==> config.mk <==
export PLATFORM = ihp-sg13g2
export DESIGN_NAME = cpu_sequencer_flat
export DESIGN_NICKNAME = d
export VERILOG_FILES = /design/src/rtl/cpu_sequencer_pkg.sv /design/src/rtl/cpu_sequencer_if.sv /design/src/rtl/cpu_sequencer_ctrl_decode.sv /design/src/rtl/cpu_sequencer.sv /design/src/flat_wrapper.sv
export SDC_FILE = /design/constraint.sdc
export NUM_CORES = 1
export LEC_CHECK = 0
export BUFFER_PORTS_ARGS = -buffer_cell sg13g2_buf_2
export CORE_MARGIN = 20
export CORE_UTILIZATION = 53
export CTS_CLUSTER_SIZE = 5
export DETAILED_ROUTE_END_ITERATION = 16
export HOLD_SLACK_MARGIN = 0.15
export PLACE_DENSITY = 0.9
export SLEW_MARGIN = 0
export SYNTH_ARGS = -nofsm -noshare
export SYNTH_HDL_FRONTEND = slang
export SYNTH_SLANG_ARGS = --single-unit
==> constraint.sdc <==
create_clock -name clk -period 1.71 [get_ports clk]
set_input_delay 0.342 -clock clk [delete_from_list [all_inputs] [get_ports clk]]
set_output_delay 0.342 -clock clk [all_outputs]
set_load 0.02 [all_outputs]
==> src/rtl/cpu_sequencer_pkg.sv <==
// Shared types and constants for the microcoded CPU sequencer:
// state encoding, opcode values, control-line bit positions and opcode classes.
package cpu_sequencer_pkg;

  typedef enum logic [3:0] {
    ST_IDLE    = 4'd0,
    ST_F_MAR   = 4'd1,
    ST_F_READ  = 4'd2,
    ST_F_IR    = 4'd3,
    ST_DECODE  = 4'd4,
    ST_E_MAR   = 4'd5,
    ST_E_READ  = 4'd6,
    ST_E_BR    = 4'd7,
    ST_E_ALU   = 4'd8,
    ST_E_MBRW  = 4'd9,
    ST_E_WRITE = 4'd10,
    ST_E_JUMP  = 4'd11,
    ST_HALT    = 4'd12
  } state_e;

  localparam logic [7:0] OP_STORE = 8'h01;
  localparam logic [7:0] OP_LOAD  = 8'h02;
  localparam logic [7:0] OP_ADD   = 8'h03;
  localparam logic [7:0] OP_SUB   = 8'h04;
  localparam logic [7:0] OP_JGE   = 8'h05;
  localparam logic [7:0] OP_JMP   = 8'h06;
  localparam logic [7:0] OP_HALT  = 8'h07;
  localparam logic [7:0] OP_MPY   = 8'h08;
  localparam logic [7:0] OP_DIV   = 8'h09;
  localparam logic [7:0] OP_AND   = 8'h0A;
  localparam logic [7:0] OP_OR    = 8'h0B;
  localparam logic [7:0] OP_XOR   = 8'h0C;
  localparam logic [7:0] OP_NOT   = 8'h0D;
  localparam logic [7:0] OP_SHL   = 8'h0E;
  localparam logic [7:0] OP_SHR   = 8'h0F;

  localparam int C0  = 0;
  localparam int C1  = 1;
  localparam int C2  = 2;
  localparam int C3  = 3;
  localparam int C4  = 4;
  localparam int C5  = 5;
  localparam int C6  = 6;
  localparam int C7  = 7;
  localparam int C8  = 8;
  localparam int C9  = 9;
  localparam int C10 = 10;
  localparam int C11 = 11;
  localparam int C12 = 12;
  localparam int C13 = 13;
  localparam int C14 = 14;
  localparam int C15 = 15;

  typedef enum logic [2:0] {
    CL_NOP,
    CL_MEM_ALU,
    CL_REG_ALU,
    CL_STORE,
    CL_JMP,
    CL_JGE,
    CL_HALT
  } op_class_e;

  // Anything not listed here retires as a NOP.
  function automatic op_class_e op_class(input logic [7:0] op);
    op_class_e cl;
    case (op)
      OP_LOAD, OP_ADD, OP_SUB, OP_MPY,
      OP_DIV, OP_AND, OP_OR, OP_XOR:   cl = CL_MEM_ALU;
      OP_NOT, OP_SHL, OP_SHR:          cl = CL_REG_ALU;
      OP_STORE:                        cl = CL_STORE;
      OP_JMP:                          cl = CL_JMP;
      OP_JGE:                          cl = CL_JGE;
      OP_HALT:                         cl = CL_HALT;
      default:                         cl = CL_NOP;
    endcase
    return cl;
  endfunction

endpackage

==> src/rtl/cpu_sequencer_if.sv <==
// Sequencer-to-datapath bundle; cnt_ld/cnt_ld_val preload the retired-instruction count.
interface cpu_sequencer_if;
  logic        start;
  logic [7:0]  opcode;
  logic        acc_sign;
  logic        cnt_ld;
  logic [15:0] cnt_ld_val;
  logic [15:0] ctrl;
  logic [7:0]  alu_fn;
  logic        halted;
  logic [15:0] instr_cnt;
  logic [3:0]  state_dbg;

  modport master (
    output start, opcode, acc_sign, cnt_ld, cnt_ld_val,
    input  ctrl, alu_fn, halted, instr_cnt, state_dbg
  );

  modport slave (
    input  start, opcode, acc_sign, cnt_ld, cnt_ld_val,
    output ctrl, alu_fn, halted, instr_cnt, state_dbg
  );
endinterface

==> src/rtl/cpu_sequencer_ctrl_decode.sv <==
// Combinational control-word decode: state + latched opcode -> C0..C15 and ALU function.
module cpu_ctrl_decode
  import cpu_sequencer_pkg::*;
(
  input  state_e      state,
  input  logic [7:0]  op,
  output logic [15:0] ctrl,
  output logic [7:0]  alu_fn
);

  // C7 and C14 (operand zeroing) are never asserted by this sequencer.
  always_comb begin
    ctrl   = '0;
    alu_fn = '0;
    case (state)
      ST_F_MAR:   ctrl[C2] = 1'b1;
      ST_F_READ:  begin
        ctrl[C0]  = 1'b1;
        ctrl[C5]  = 1'b1;
        ctrl[C15] = 1'b1;
      end
      ST_F_IR:    ctrl[C4] = 1'b1;
      ST_E_MAR:   ctrl[C8] = 1'b1;
      ST_E_READ:  begin
        ctrl[C0] = 1'b1;
        ctrl[C5] = 1'b1;
      end
      ST_E_BR:    ctrl[C6] = 1'b1;
      ST_E_ALU:   begin
        ctrl[C9] = 1'b1;
        alu_fn   = op;
      end
      ST_E_MBRW:  ctrl[C11] = 1'b1;
      ST_E_WRITE: begin
        ctrl[C0]  = 1'b1;
        ctrl[C12] = 1'b1;
      end
      ST_E_JUMP:  ctrl[C3] = 1'b1;
      default:    ;
    endcase
  end

endmodule

==> src/rtl/cpu_sequencer.sv <==
// Fetch/decode/execute sequencer FSM with saturating retired-instruction counter.
// state | meaning: IDLE wait start; F_* fetch; DECODE latch op; E_* execute; HALT absorbing.
module cpu_sequencer
  import cpu_sequencer_pkg::*;
(
  input  logic     clk,
  input  logic     rst,
  cpu_sequencer_if.slave bus
);

  state_e      state_q, state_d;
  logic [7:0]  op_q, op_d;
  logic [15:0] cnt_q, cnt_d;
  logic        retire;

  always_comb begin
    state_d = state_q;
    op_d    = op_q;
    case (state_q)
      ST_IDLE:    if (bus.start) state_d = ST_F_MAR;
      ST_F_MAR:   state_d = ST_F_READ;
      ST_F_READ:  state_d = ST_F_IR;
      ST_F_IR:    state_d = ST_DECODE;
      ST_DECODE:  begin
        op_d = bus.opcode;
        case (op_class(bus.opcode))
          CL_MEM_ALU: state_d = ST_E_MAR;
          CL_REG_ALU: state_d = ST_E_ALU;
          CL_STORE:   state_d = ST_E_MAR;
          CL_JMP:     state_d = ST_E_JUMP;
          CL_JGE:     state_d = bus.acc_sign ? ST_F_MAR : ST_E_JUMP;
          CL_HALT:    state_d = ST_HALT;
          default:    state_d = ST_F_MAR;
        endcase
      end
      ST_E_MAR:   state_d = (op_q == OP_STORE) ? ST_E_MBRW : ST_E_READ;
      ST_E_READ:  state_d = ST_E_BR;
      ST_E_BR:    state_d = ST_E_ALU;
      ST_E_ALU:   state_d = ST_F_MAR;
      ST_E_MBRW:  state_d = ST_E_WRITE;
      ST_E_WRITE: state_d = ST_F_MAR;
      ST_E_JUMP:  state_d = ST_F_MAR;
      ST_HALT:    state_d = ST_HALT;
      default:    state_d = ST_IDLE;
    endcase
  end

  // The first fetch after IDLE is not a retirement; HALT entry is.
  always_comb begin
    retire = ((state_d == ST_F_MAR) && (state_q != ST_IDLE)) ||
             ((state_d == ST_HALT)  && (state_q != ST_HALT));
    cnt_d  = cnt_q;
    if (bus.cnt_ld)
      cnt_d = bus.cnt_ld_val;
    else if (retire && (cnt_q != 16'hFFFF))
      cnt_d = cnt_q + 16'd1;
  end

  always_ff @(posedge clk or posedge rst) begin
    if (rst) begin
      state_q <= ST_IDLE;
      op_q    <= '0;
      cnt_q   <= '0;
    end else begin
      state_q <= state_d;
      op_q    <= op_d;
      cnt_q   <= cnt_d;
    end
  end

  cpu_ctrl_decode u_decode (
    .state  (state_q),
    .op     (op_q),
    .ctrl   (bus.ctrl),
    .alu_fn (bus.alu_fn)
  );

  assign bus.halted    = (state_q == ST_HALT);
  assign bus.instr_cnt = cnt_q;
  assign bus.state_dbg = state_q;

endmodule

==> src/flat_wrapper.sv <==
// flat-port wrapper written by rule: the top's interface ports become plain ports
module cpu_sequencer_flat import cpu_sequencer_pkg::*;
  (clk, rst, bus_start, bus_opcode, bus_acc_sign, bus_cnt_ld, bus_cnt_ld_val, bus_ctrl, bus_alu_fn, bus_halted, bus_instr_cnt, bus_state_dbg);
  cpu_sequencer_if bus_i ();
  input  logic clk;
  input  logic rst;
  input wire logic [$bits(bus_i.start)-1:0] bus_start;
  input wire logic [$bits(bus_i.opcode)-1:0] bus_opcode;
  input wire logic [$bits(bus_i.acc_sign)-1:0] bus_acc_sign;
  input wire logic [$bits(bus_i.cnt_ld)-1:0] bus_cnt_ld;
  input wire logic [$bits(bus_i.cnt_ld_val)-1:0] bus_cnt_ld_val;
  output wire logic [$bits(bus_i.ctrl)-1:0] bus_ctrl;
  output wire logic [$bits(bus_i.alu_fn)-1:0] bus_alu_fn;
  output wire logic [$bits(bus_i.halted)-1:0] bus_halted;
  output wire logic [$bits(bus_i.instr_cnt)-1:0] bus_instr_cnt;
  output wire logic [$bits(bus_i.state_dbg)-1:0] bus_state_dbg;
  assign bus_i.start = bus_start;
  assign bus_i.opcode = bus_opcode;
  assign bus_i.acc_sign = bus_acc_sign;
  assign bus_i.cnt_ld = bus_cnt_ld;
  assign bus_i.cnt_ld_val = bus_cnt_ld_val;
  assign bus_ctrl = bus_i.ctrl;
  assign bus_alu_fn = bus_i.alu_fn;
  assign bus_halted = bus_i.halted;
  assign bus_instr_cnt = bus_i.instr_cnt;
  assign bus_state_dbg = bus_i.state_dbg;
  cpu_sequencer u_core (.clk(clk), .rst(rst), .bus(bus_i));
endmodule
==> results of run 1 <==
[synthesized netlist by cell type]
cell	number	area [um2]
buf_8	2	47.2
a21o_1	3	38.1
mux2_1	8	145
buf_1	11	79.8
nand2_2	1	10.9
nor2_1	20	145
xor2_1	1	14.5
and2_1	13	118
nor2b_1	12	109
nand2_1	14	102
a22oi_1	11	119
nand3_1	25	227
a21oi_2	1	14.5
buf_4	5	72.6
a221oi_1	7	102
and3_1	3	38.1
nor4_2	3	65.3
o21ai_1	20	181
inv_1	15	81.6
and3_2	1	12.7
dfrbpq_1	28	1370
tielo	1	7.26
a21oi_1	7	63.5
or3_1	2	25.4
or4_1	2	29.0
buf_2	2	18.1
nand4_1	11	120
nor4_1	5	54.4
nand2b_1	7	63.5
or2_1	3	27.2
and4_1	4	58.1
nor3_1	21	191
[worst min-delay path, stage by stage]
cell and delay (ns):
buf_2 0.06, inv_1 0.03, a22oi_1 0.06
[cell families after synthesis]
logic type	count (synthesis)	synth area share
and+or+nand+nor	147	0.372
AOI/OAI and AO/OA	49	0.138
buffers and inverters	35	0.0798
DFF	28	0.366
other	1	0.00193
muxes	8	0.0387
xor gates and xnor gates	1	0.00387
[power groups by stage]
stage	Clock [uW]	Combinational, uW	Sequential (uW)
after floorplan	0	976	1540
after global placement	0	1490	1480
final	239	1560	1480
after detailed placement	0	1520	1490
after global routing	264	1720	1510
after CTS	242	1530	1480
[worst max path at each step]
stage | startpoint | end | slack (ns) | depth (start not counted)
finish | u_core.op_q[3] | u_core.bus.instr_cnt[13] | 0.06 | 9
global route | u_core.op_q[6] | u_core.bus.instr_cnt[13] | -0.05 | 9
CTS | u_core.op_q[3] | u_core.bus.instr_cnt[7] | 0.07 | 10
detailed placement | bus_opcode[1] | u_core.bus.instr_cnt[7] | -0.05 | 11
global placement | bus_opcode[6] | u_core.bus.instr_cnt[12] | 0.02 | 9
floorplan | u_core.bus.state_dbg[2] | u_core.bus.instr_cnt[10] | 0.12 | 9
[stage by stage]
| stage | util | hold slack [ns] | area [um2] | power [uW] |
|---|---|---|---|---|
| after floorplan | - | 0.306 | 3780 | 2510 |
| after global placement | 0.677 | 0.323 | 4490 | 2960 |
| after detailed placement | 0.677 | 0.323 | 4490 | 3010 |
| after CTS | 0.688 | 0.319 | 4560 | 3250 |
| after global routing | 0.693 | 0.320 | 4600 | 3490 |
| final | 0.693 | 0.326 | 4600 | 3280 |
[routing by layer]
metal / up-vias / track usage / wire [um]
Metal5: - / 0 / 0
Metal4: 0 / 0.00212 / 338
Metal3: 76 / 0.114 / 3660
Metal2: 987 / 0.200 / 4820
Metal1: 1192 / - / -
[cell type report]
type	count	area, um2
clock buffers	5	72.6
fillers	369	2030
inverters	15	81.6
multi-input cells	205	2070
flip-flops and latches	28	1370
tie cells	5	36.3
repair buffers	112	962
[registers in the layout (all words and copies together), names as in the netlist]
register / cells
u_core.bus.instr_cnt: 16
u_core.bus.state_dbg: 4
u_core.op_q: 8
==> impl_metrics.toml, run 1 <==
[sta]
max_freq_mhz = 608
max-slew-margin-rel = 0.909
period_share = 0.962
setup_slack_ns = 0.0643
setup_viol = 0
tightest_slew_ns = 0.229
setup_tns_ns = 0
fanout_violations = 0
drv_slew = 0
hold_violations = 0
finalCriticalPeriod_ns = 1.65
skew_ns = 0.00722

[synthesis]
yosys_warnings = 1
syn_area_per_cell_um2 = 13.9
syn_inst = 269
synth_cell_types = 32
seq_area_frac_synth = 0.366
synth_area_mm2 = 0.00375
ys_seq_elements = 28

[clock_network]
numCtsBuffers = 5
clk_transition_reported_paths_ns = 0.05
cts_resized = 0
cts_tree = "done"
cts_sinks = 28
clockRootBuffer = "buf_4"
postCtsSetupRepairBufs = 0
cts_hold_buf = 0
clockBufferDepth = 2
htreeDepth = 2
insertion_delay_ns = 0.19

[grt]
grt_start_max_net_pins = 9
overflow = 0
grt_pass1_wl_um = 13700
grt_pass1_vias = 2217
grt_usage = 0.0761
antenna_found_initial = 0

[finish]
syn_to_final_growth_pct = 22.5
antenna_cells = 0
final_common_cell = "buf_2"
drive_above_1_share = 0.235
stdcell_count = 370
finish.net_count = 401
final_cell_mix = "buf_2 (74), buf_1 (36), dfrbpq_1 (28)"

[power]
power.share.switching = 0.377
combPwrFrac = 0.476
p_int_uw = 2040
p_per_area_mw_per_mm2 = 713
irDropWorstVdd_mv = 7.56
p_switching_uw = 1230
p_leak_uw = 0.146
p_clk_frac = 0.073
pwr-share-seq = 0.451

[die]
start_util = 0.566
die_area_mm2 = 0.0154
die_y_um = 124
num_tap_cells = 0
die_w_um = 124
core_mm2 = 0.00663
ioPinCount = 74
rows = 21

[place]
io_buffers = 68
dp.cells = 360
dp_slack_ns = -0.0503
dpl.hpwl_um = 7250
routabilityCongestion = 0.512

[hold_path]
hold_path_class = "input port to flop"
hold_path_end = "u_core.bus.instr_cnt[15]"
holdCritStartpoint = "bus_cnt_ld_val[15]"
hold_depth = 3

[outcome]
status = "finished, final reports clean"

[detailed_routing]
drc = 0
first_pass_iters = 4
ant_nets = 0
post_drt_wl_per_cell_um = 23.8
vias = 2255
wl_um = 8810
drt_iter0_drc = 142
via_per_inst = 6.09

[setup_path]
crit_arrival_ns = 1.71
worst_path_dominant_cell_family = "simple AND/OR/NAND/NOR gates"
cp.buffers_inverters = 2
rr_endpoint = "u_core.bus.instr_cnt[13]"
required_ns = 1.78
path_max_fanout = 6
reg2reg_from = "u_core.op_q[3]"
crit_chain = "nor4_2 > and3_2 > o21ai_1 > a221oi_1 > buf_2 > buf_1 > nand4_1 > a21oi_1 > a221oi_1"
cp_common_cell = "a221oi_1"
crit_path_start_kind = "flop"
worstSetupEndpointType = "flop"
slowest_stage = "a221oi_1"
crit_type = "flop to flop"
ff2ff_setup_slack_ns = 0.06
rr_worst_depth = 9
cpPeakStageDelay_ns = 0.22

[run]
cap_viol_max_count = 0
Note: power is estimated with default switching activity, not from simulation.
==> run 2: changes to the inputs <==
--- a/config.mk
+++ b/config.mk
@@ -11,7 +11,7 @@
 export CTS_CLUSTER_SIZE = 5
 export DETAILED_ROUTE_END_ITERATION = 16
 export HOLD_SLACK_MARGIN = 0.15
-export PLACE_DENSITY = 0.9
+export PLACE_DENSITY = 0.82
 export SLEW_MARGIN = 0
 export SYNTH_ARGS = -nofsm -noshare
 export SYNTH_HDL_FRONTEND = slang
==> constraint.sdc (replaced) <==
create_clock -name clk -period 1.71 [get_ports clk]
set_input_delay 0.0855 -clock clk [delete_from_list [all_inputs] [get_ports clk]]
set_output_delay 0.0855 -clock clk [all_outputs]
set_load 0.02 [all_outputs]
==> run 2 against run 1 <==
- maximum frequency is 1.3% higher
- non-clock buffer count is 24 higher
- total power is 2.6% higher
- critical path depth stayed put
- clock power hardly changed
- cell count is 6.5% higher
- cell area is 9.2% higher
- die area stayed put
- worst setup slack better by 0.022 ns
- combinational power is 6% higher
- critical path type unchanged
==> impl_metrics.toml, run 2 (synthesis gave the netlist of run 1 again) <==
[grt]
grt_usage = 0.0882
antenna_found_initial = 0
overflow = 0
grt_pass1_wl_um = 15700
grt_start_max_net_pins = 9
grt_pass1_vias = 2388

[sta]
skew_ns = 0.00316
tightest_slew_ns = 0.246
fanout_violations = 0
drv_slew = 0
setup_slack_ns = 0.0859
period_share = 0.950
setup_tns_ns = 0
finalCriticalPeriod_ns = 1.62
setup_viol = 0
max_freq_mhz = 616
max-slew-margin-rel = 0.902
hold_violations = 0

[setup_path]
crit_arrival_ns = 1.71
cp_common_cell = "nand3_1"
crit_path_start_kind = "flop"
worstSetupEndpointType = "flop"
crit_chain = "nor4_2 > and3_2 > o21ai_1 > a221oi_1 > buf_2 > or3_2 > buf_1 > nand3_1 > nand3_1"
cpPeakStageDelay_ns = 0.21
path_max_fanout = 8
slowest_stage = "dfrbpq_2"
crit_type = "flop to flop"
required_ns = 1.79

[clock_network]
cts_tree = "done"
insertion_delay_ns = 0.20
clockRootBuffer = "buf_4"
htreeDepth = 2
numCtsBuffers = 5
clockBufferDepth = 2
cts_sinks = 28
clk_transition_reported_paths_ns = 0.05

[run]
cap_viol_max_count = 0

[die]
die_w_um = 124
die_area_mm2 = 0.0154
core_mm2 = 0.00663
num_tap_cells = 0
die_y_um = 124
rows = 21
start_util = 0.566
ioPinCount = 74

[place]
routabilityCongestion = 0.515
dpl.hpwl_um = 7390
io_buffers = 68
dp_slack_ns = 0.0257

[finish]
final_common_cell = "buf_2"
antenna_cells = 0
regArea_mm2 = 0.00138
largest_reg_flops = 16
fill_cells = 307
drive_above_1_share = 0.236
final_cell_mix = "buf_2 (75), buf_1 (35), dfrbpq_1 (26)"
finish.net_count = 425
multi_input_area_mm2 = 0.00210
syn_to_final_growth_pct = 33.8

[power]
p_leak_uw = 0.134
irDropWorstVdd_mv = 6.18
p_per_area_mw_per_mm2 = 671

[detailed_routing]
drt_iter0_drc = 136
first_pass_iters = 4
vias = 2476
ant_nets = 0
via_per_inst = 6.28
post_drt_wl_per_cell_um = 25.4
wl_um = 10000
drc = 0

[outcome]
status = "finished, final reports clean"

[hold_path]
hold_path_class = "input port to flop"
==> run 2: cell types whose count changed in the layout (fill, tap and decap cells not counted), sizes merged <==
cell | previous run | this run
buf | 117 | 116
dlygate4sd3 | 0 | 25
==> run 2: power by group <==
part | switching, uW | internal (uW)
logic | 951 | 703
registers | 202 | 1270
clock network | 134 | 108
total | 1290 | 2080
==> run 2: path summary, 6_finish.rpt <==
| kind | startpoint | to | slack, ns | depth (start not counted) |
|---|---|---|---|---|
| min reg2reg | u_core.op_q[5] | u_core.op_q[5] | 0.34 | 1 |
| max reg2reg | u_core.op_q[7] | u_core.bus.instr_cnt[3] | 0.09 | 9 |
| max | u_core.op_q[7] | u_core.bus.instr_cnt[3] | 0.09 | 9 |
| max in group asynchronous | rst | u_core.bus.state_dbg[1] | 0.74 | 5 |
| min in group asynchronous | rst | u_core.bus.instr_cnt[2] | 0.51 | 3 |
| min | bus_cnt_ld | u_core.bus.instr_cnt[9] | 0.16 | 3 |
==> run 2: repair_timing <==
| item | in CTS | in global routing |
|---|---|---|
| gates resized for setup | 0 | 12 |
| endpoints found under the hold margin | 25 | 0 |
| setup buffers | 0 | 7 |
| hold buffers | 25 | 0 |
| endpoints found under the setup margin | 0 | 16 |
==> run 2: area by class of cell <==
cell class                 count  share of cell area
clock buffer                   5              0.0145
timing repair buffer         136               0.270
inverter                      15              0.0163
multi-input combinational    205               0.418
tie                            5             0.00723
sequential                    28               0.274
==> run 2: metrics by stage <==
step	instance area, um2	total power, uW	utilization	hold slack (ns)	cells
final	5020	3370	0.757	0.165	394
after global routing	5020	3560	0.757	0.187	394
after CTS	4930	3270	0.744	0.156	387
after detailed placement	4450	2990	0.671	0.266	357
after global placement	4450	2930	0.671	0.265	357
after floorplan	3780	2510	-	0.198	273
==> run 2: metal layers <==
metal,wire length [um],track usage,vias to the layer above
Metal5,1,0,-
Metal4,637,0.000605,2
Metal2,5370,0.246,1109
Metal3,4010,0.122,121
Metal1,-,-,1244
==> run 2: worst max-delay path: cells and delay by family, from the launching register on <==
kind	cells	cell delay (ns)
simple gates	5	0.73
buf+inv	2	0.34
flops	1	0.21
compound gates	2	0.24
==> run 3: changes to the inputs <==
--- a/config.mk
+++ b/config.mk
@@ -11,7 +11,7 @@
 export CTS_CLUSTER_SIZE = 5
 export DETAILED_ROUTE_END_ITERATION = 16
 export HOLD_SLACK_MARGIN = 0.15
-export PLACE_DENSITY = 0.82
+export PLACE_DENSITY_LB_ADDON = 0.12
 export SLEW_MARGIN = 0
 export SYNTH_ARGS = -nofsm -noshare
 export SYNTH_HDL_FRONTEND = slang
==> run 3 against run 2 <==
- cell area is 0.18% higher
- critical path depth stayed put
- highest routed layer is now Metal4
- maximum frequency is 0.78% higher
- cell count is 0.51% higher
- critical path type unchanged
- clock power is 4% higher
- combinational power hardly changed
- largest power group unchanged
==> impl_metrics.toml, run 3 (synthesis gave the netlist of run 1 again) <==
[grt]
grt_start_max_net_pins = 9
antenna_found_initial = 0
grt_usage = 0.0805
grt_pass1_vias = 2360
grt_pass1_wl_um = 14600
overflow = 0

[place]
dp_slack_ns = 0.0507
routabilityCongestion = 0.507
io_buffers = 68
dp.cells = 353
dpl.hpwl_um = 7080

[setup_path]
crit_type = "flop to flop"
crit_chain = "nor4_2 > and3_2 > o21ai_1 > a221oi_1 > buf_2 > buf_1 > and4_1 > o21ai_1 > a221oi_1"
crit_arrival_ns = 1.67
slowest_stage = "dfrbpq_2"
cpPeakStageDelay_ns = 0.20
worst_path_dominant_cell_family = "simple AND/OR/NAND/NOR gates"
crit_path_start_kind = "flop"
worstSetupEndpointType = "flop"
cp.buffers_inverters = 2
path_max_fanout = 6
required_ns = 1.77

[run]
cap_viol_max_count = 0

[clock_network]
clockBufferDepth = 2
htreeDepth = 2
clockRootBuffer = "buf_4"
numCtsBuffers = 5
insertion_delay_ns = 0.20
cts_sinks = 28
cts_tree = "done"
clk_transition_reported_paths_ns = 0.05

[sta]
skew_ns = 0.00519
setup_tns_ns = 0
max_freq_mhz = 621
period_share = 0.942
drv_slew = 0
fanout_violations = 0
max-slew-margin-rel = 0.892
setup_viol = 0
tightest_slew_ns = 0.272
finalCriticalPeriod_ns = 1.61
hold_violations = 0
setup_slack_ns = 0.0985

[power]
p_per_area_mw_per_mm2 = 670
irDropWorstVdd_mv = 7.10
power_uw = 3370
p_leak_uw = 0.135

[detailed_routing]
vias = 2373
drt_iter0_drc = 143
via_per_inst = 5.99
wl_metal3_um = 3940
post_drt_wl_per_cell_um = 23.0
drc = 0
wl_um = 9120
first_pass_iters = 4
wirelength_metal2_um = 4900
ant_nets = 0
highest_layer = "Metal4"
metal4RoutedLength_um = 277

[die]
core_mm2 = 0.00663
start_util = 0.566
die_area_mm2 = 0.0154
die_w_um = 124
ioPinCount = 74
num_tap_cells = 0
die_y_um = 124
rows = 21

[finish]
largest_reg_flops = 16
final_cell_mix = "buf_2 (76), buf_1 (35), dlygate4sd3_1 (26)"
fill_cells = 304
stdcell_count = 396
antenna_cells = 0
syn_to_final_growth_pct = 34.0
final_common_cell = "buf_2"
drive_above_1_share = 0.235
finish.net_count = 427

[outcome]
status = "finished, final reports clean"

[hold_path]
hold_path_class = "input port to flop"
[run 3: power by group]
group,switching [uW],internal [uW]
clock network,144,109
logic,904,730
registers,213,1270
[run 3: worst paths after layout]
check,start,end,slack (ns),cells past startpoint
hold / removal,bus_cnt_ld,u_core.bus.instr_cnt[7],0.18,4
setup reg to reg,u_core.op_q[7],u_core.bus.instr_cnt[13],0.1,9
setup / recovery,u_core.op_q[7],u_core.bus.instr_cnt[13],0.1,9
hold reg to reg,u_core.op_q[0],u_core.op_q[0],0.33,1
max in group asynchronous,rst,u_core.bus.state_dbg[0],1.01,4
min in group asynchronous,rst,u_core.op_q[4],0.19,2
[run 3: routing by layer]
layer	GRT usage	vias to the layer above
Metal3	0.119	68
Metal2	0.215	1064
Metal1	-	1241
Metal4	0	0
Metal5	0	-
[run 3: worst reg2reg max path: cells and delay by family (launching register included)]
kind	cells	stage delay [ns]
buffers and inverters	2	0.25
AND/OR/NAND/NOR	3	0.53
flip-flops	1	0.20
AO/OA/AOI/OAI	4	0.48
[run 3: layout make-up]
class	instances	area, um2	share of cell area
Multi-Input combinational cell	205	2080	0.413
Tie cell	5	36.3	0.00722
Clock buffer	5	72.6	0.0144
Inverter	15	81.6	0.0162
Sequential cell	28	1380	0.274
Timing Repair Buffer	138	1380	0.275
[run 3: repair_timing]
action / CTS / global route
endpoints found under the setup margin: 0 / 16
hold buffers: 26 / 0
setup buffers: 0 / 12
gates resized for setup: 0 / 11
endpoints found under the hold margin: 24 / 0
[run 3: metrics by stage]
step	utilization	instance area, um2	hold slack [ns]
2_1_floorplan	-	3780	0.198
3_3_place_gp	0.666	4420	0.267
3_5_place_dp	0.666	4420	0.266
4_1_cts	0.741	4920	0.163
5_1_grt	0.758	5030	0.185
6_report	0.758	5030	0.178
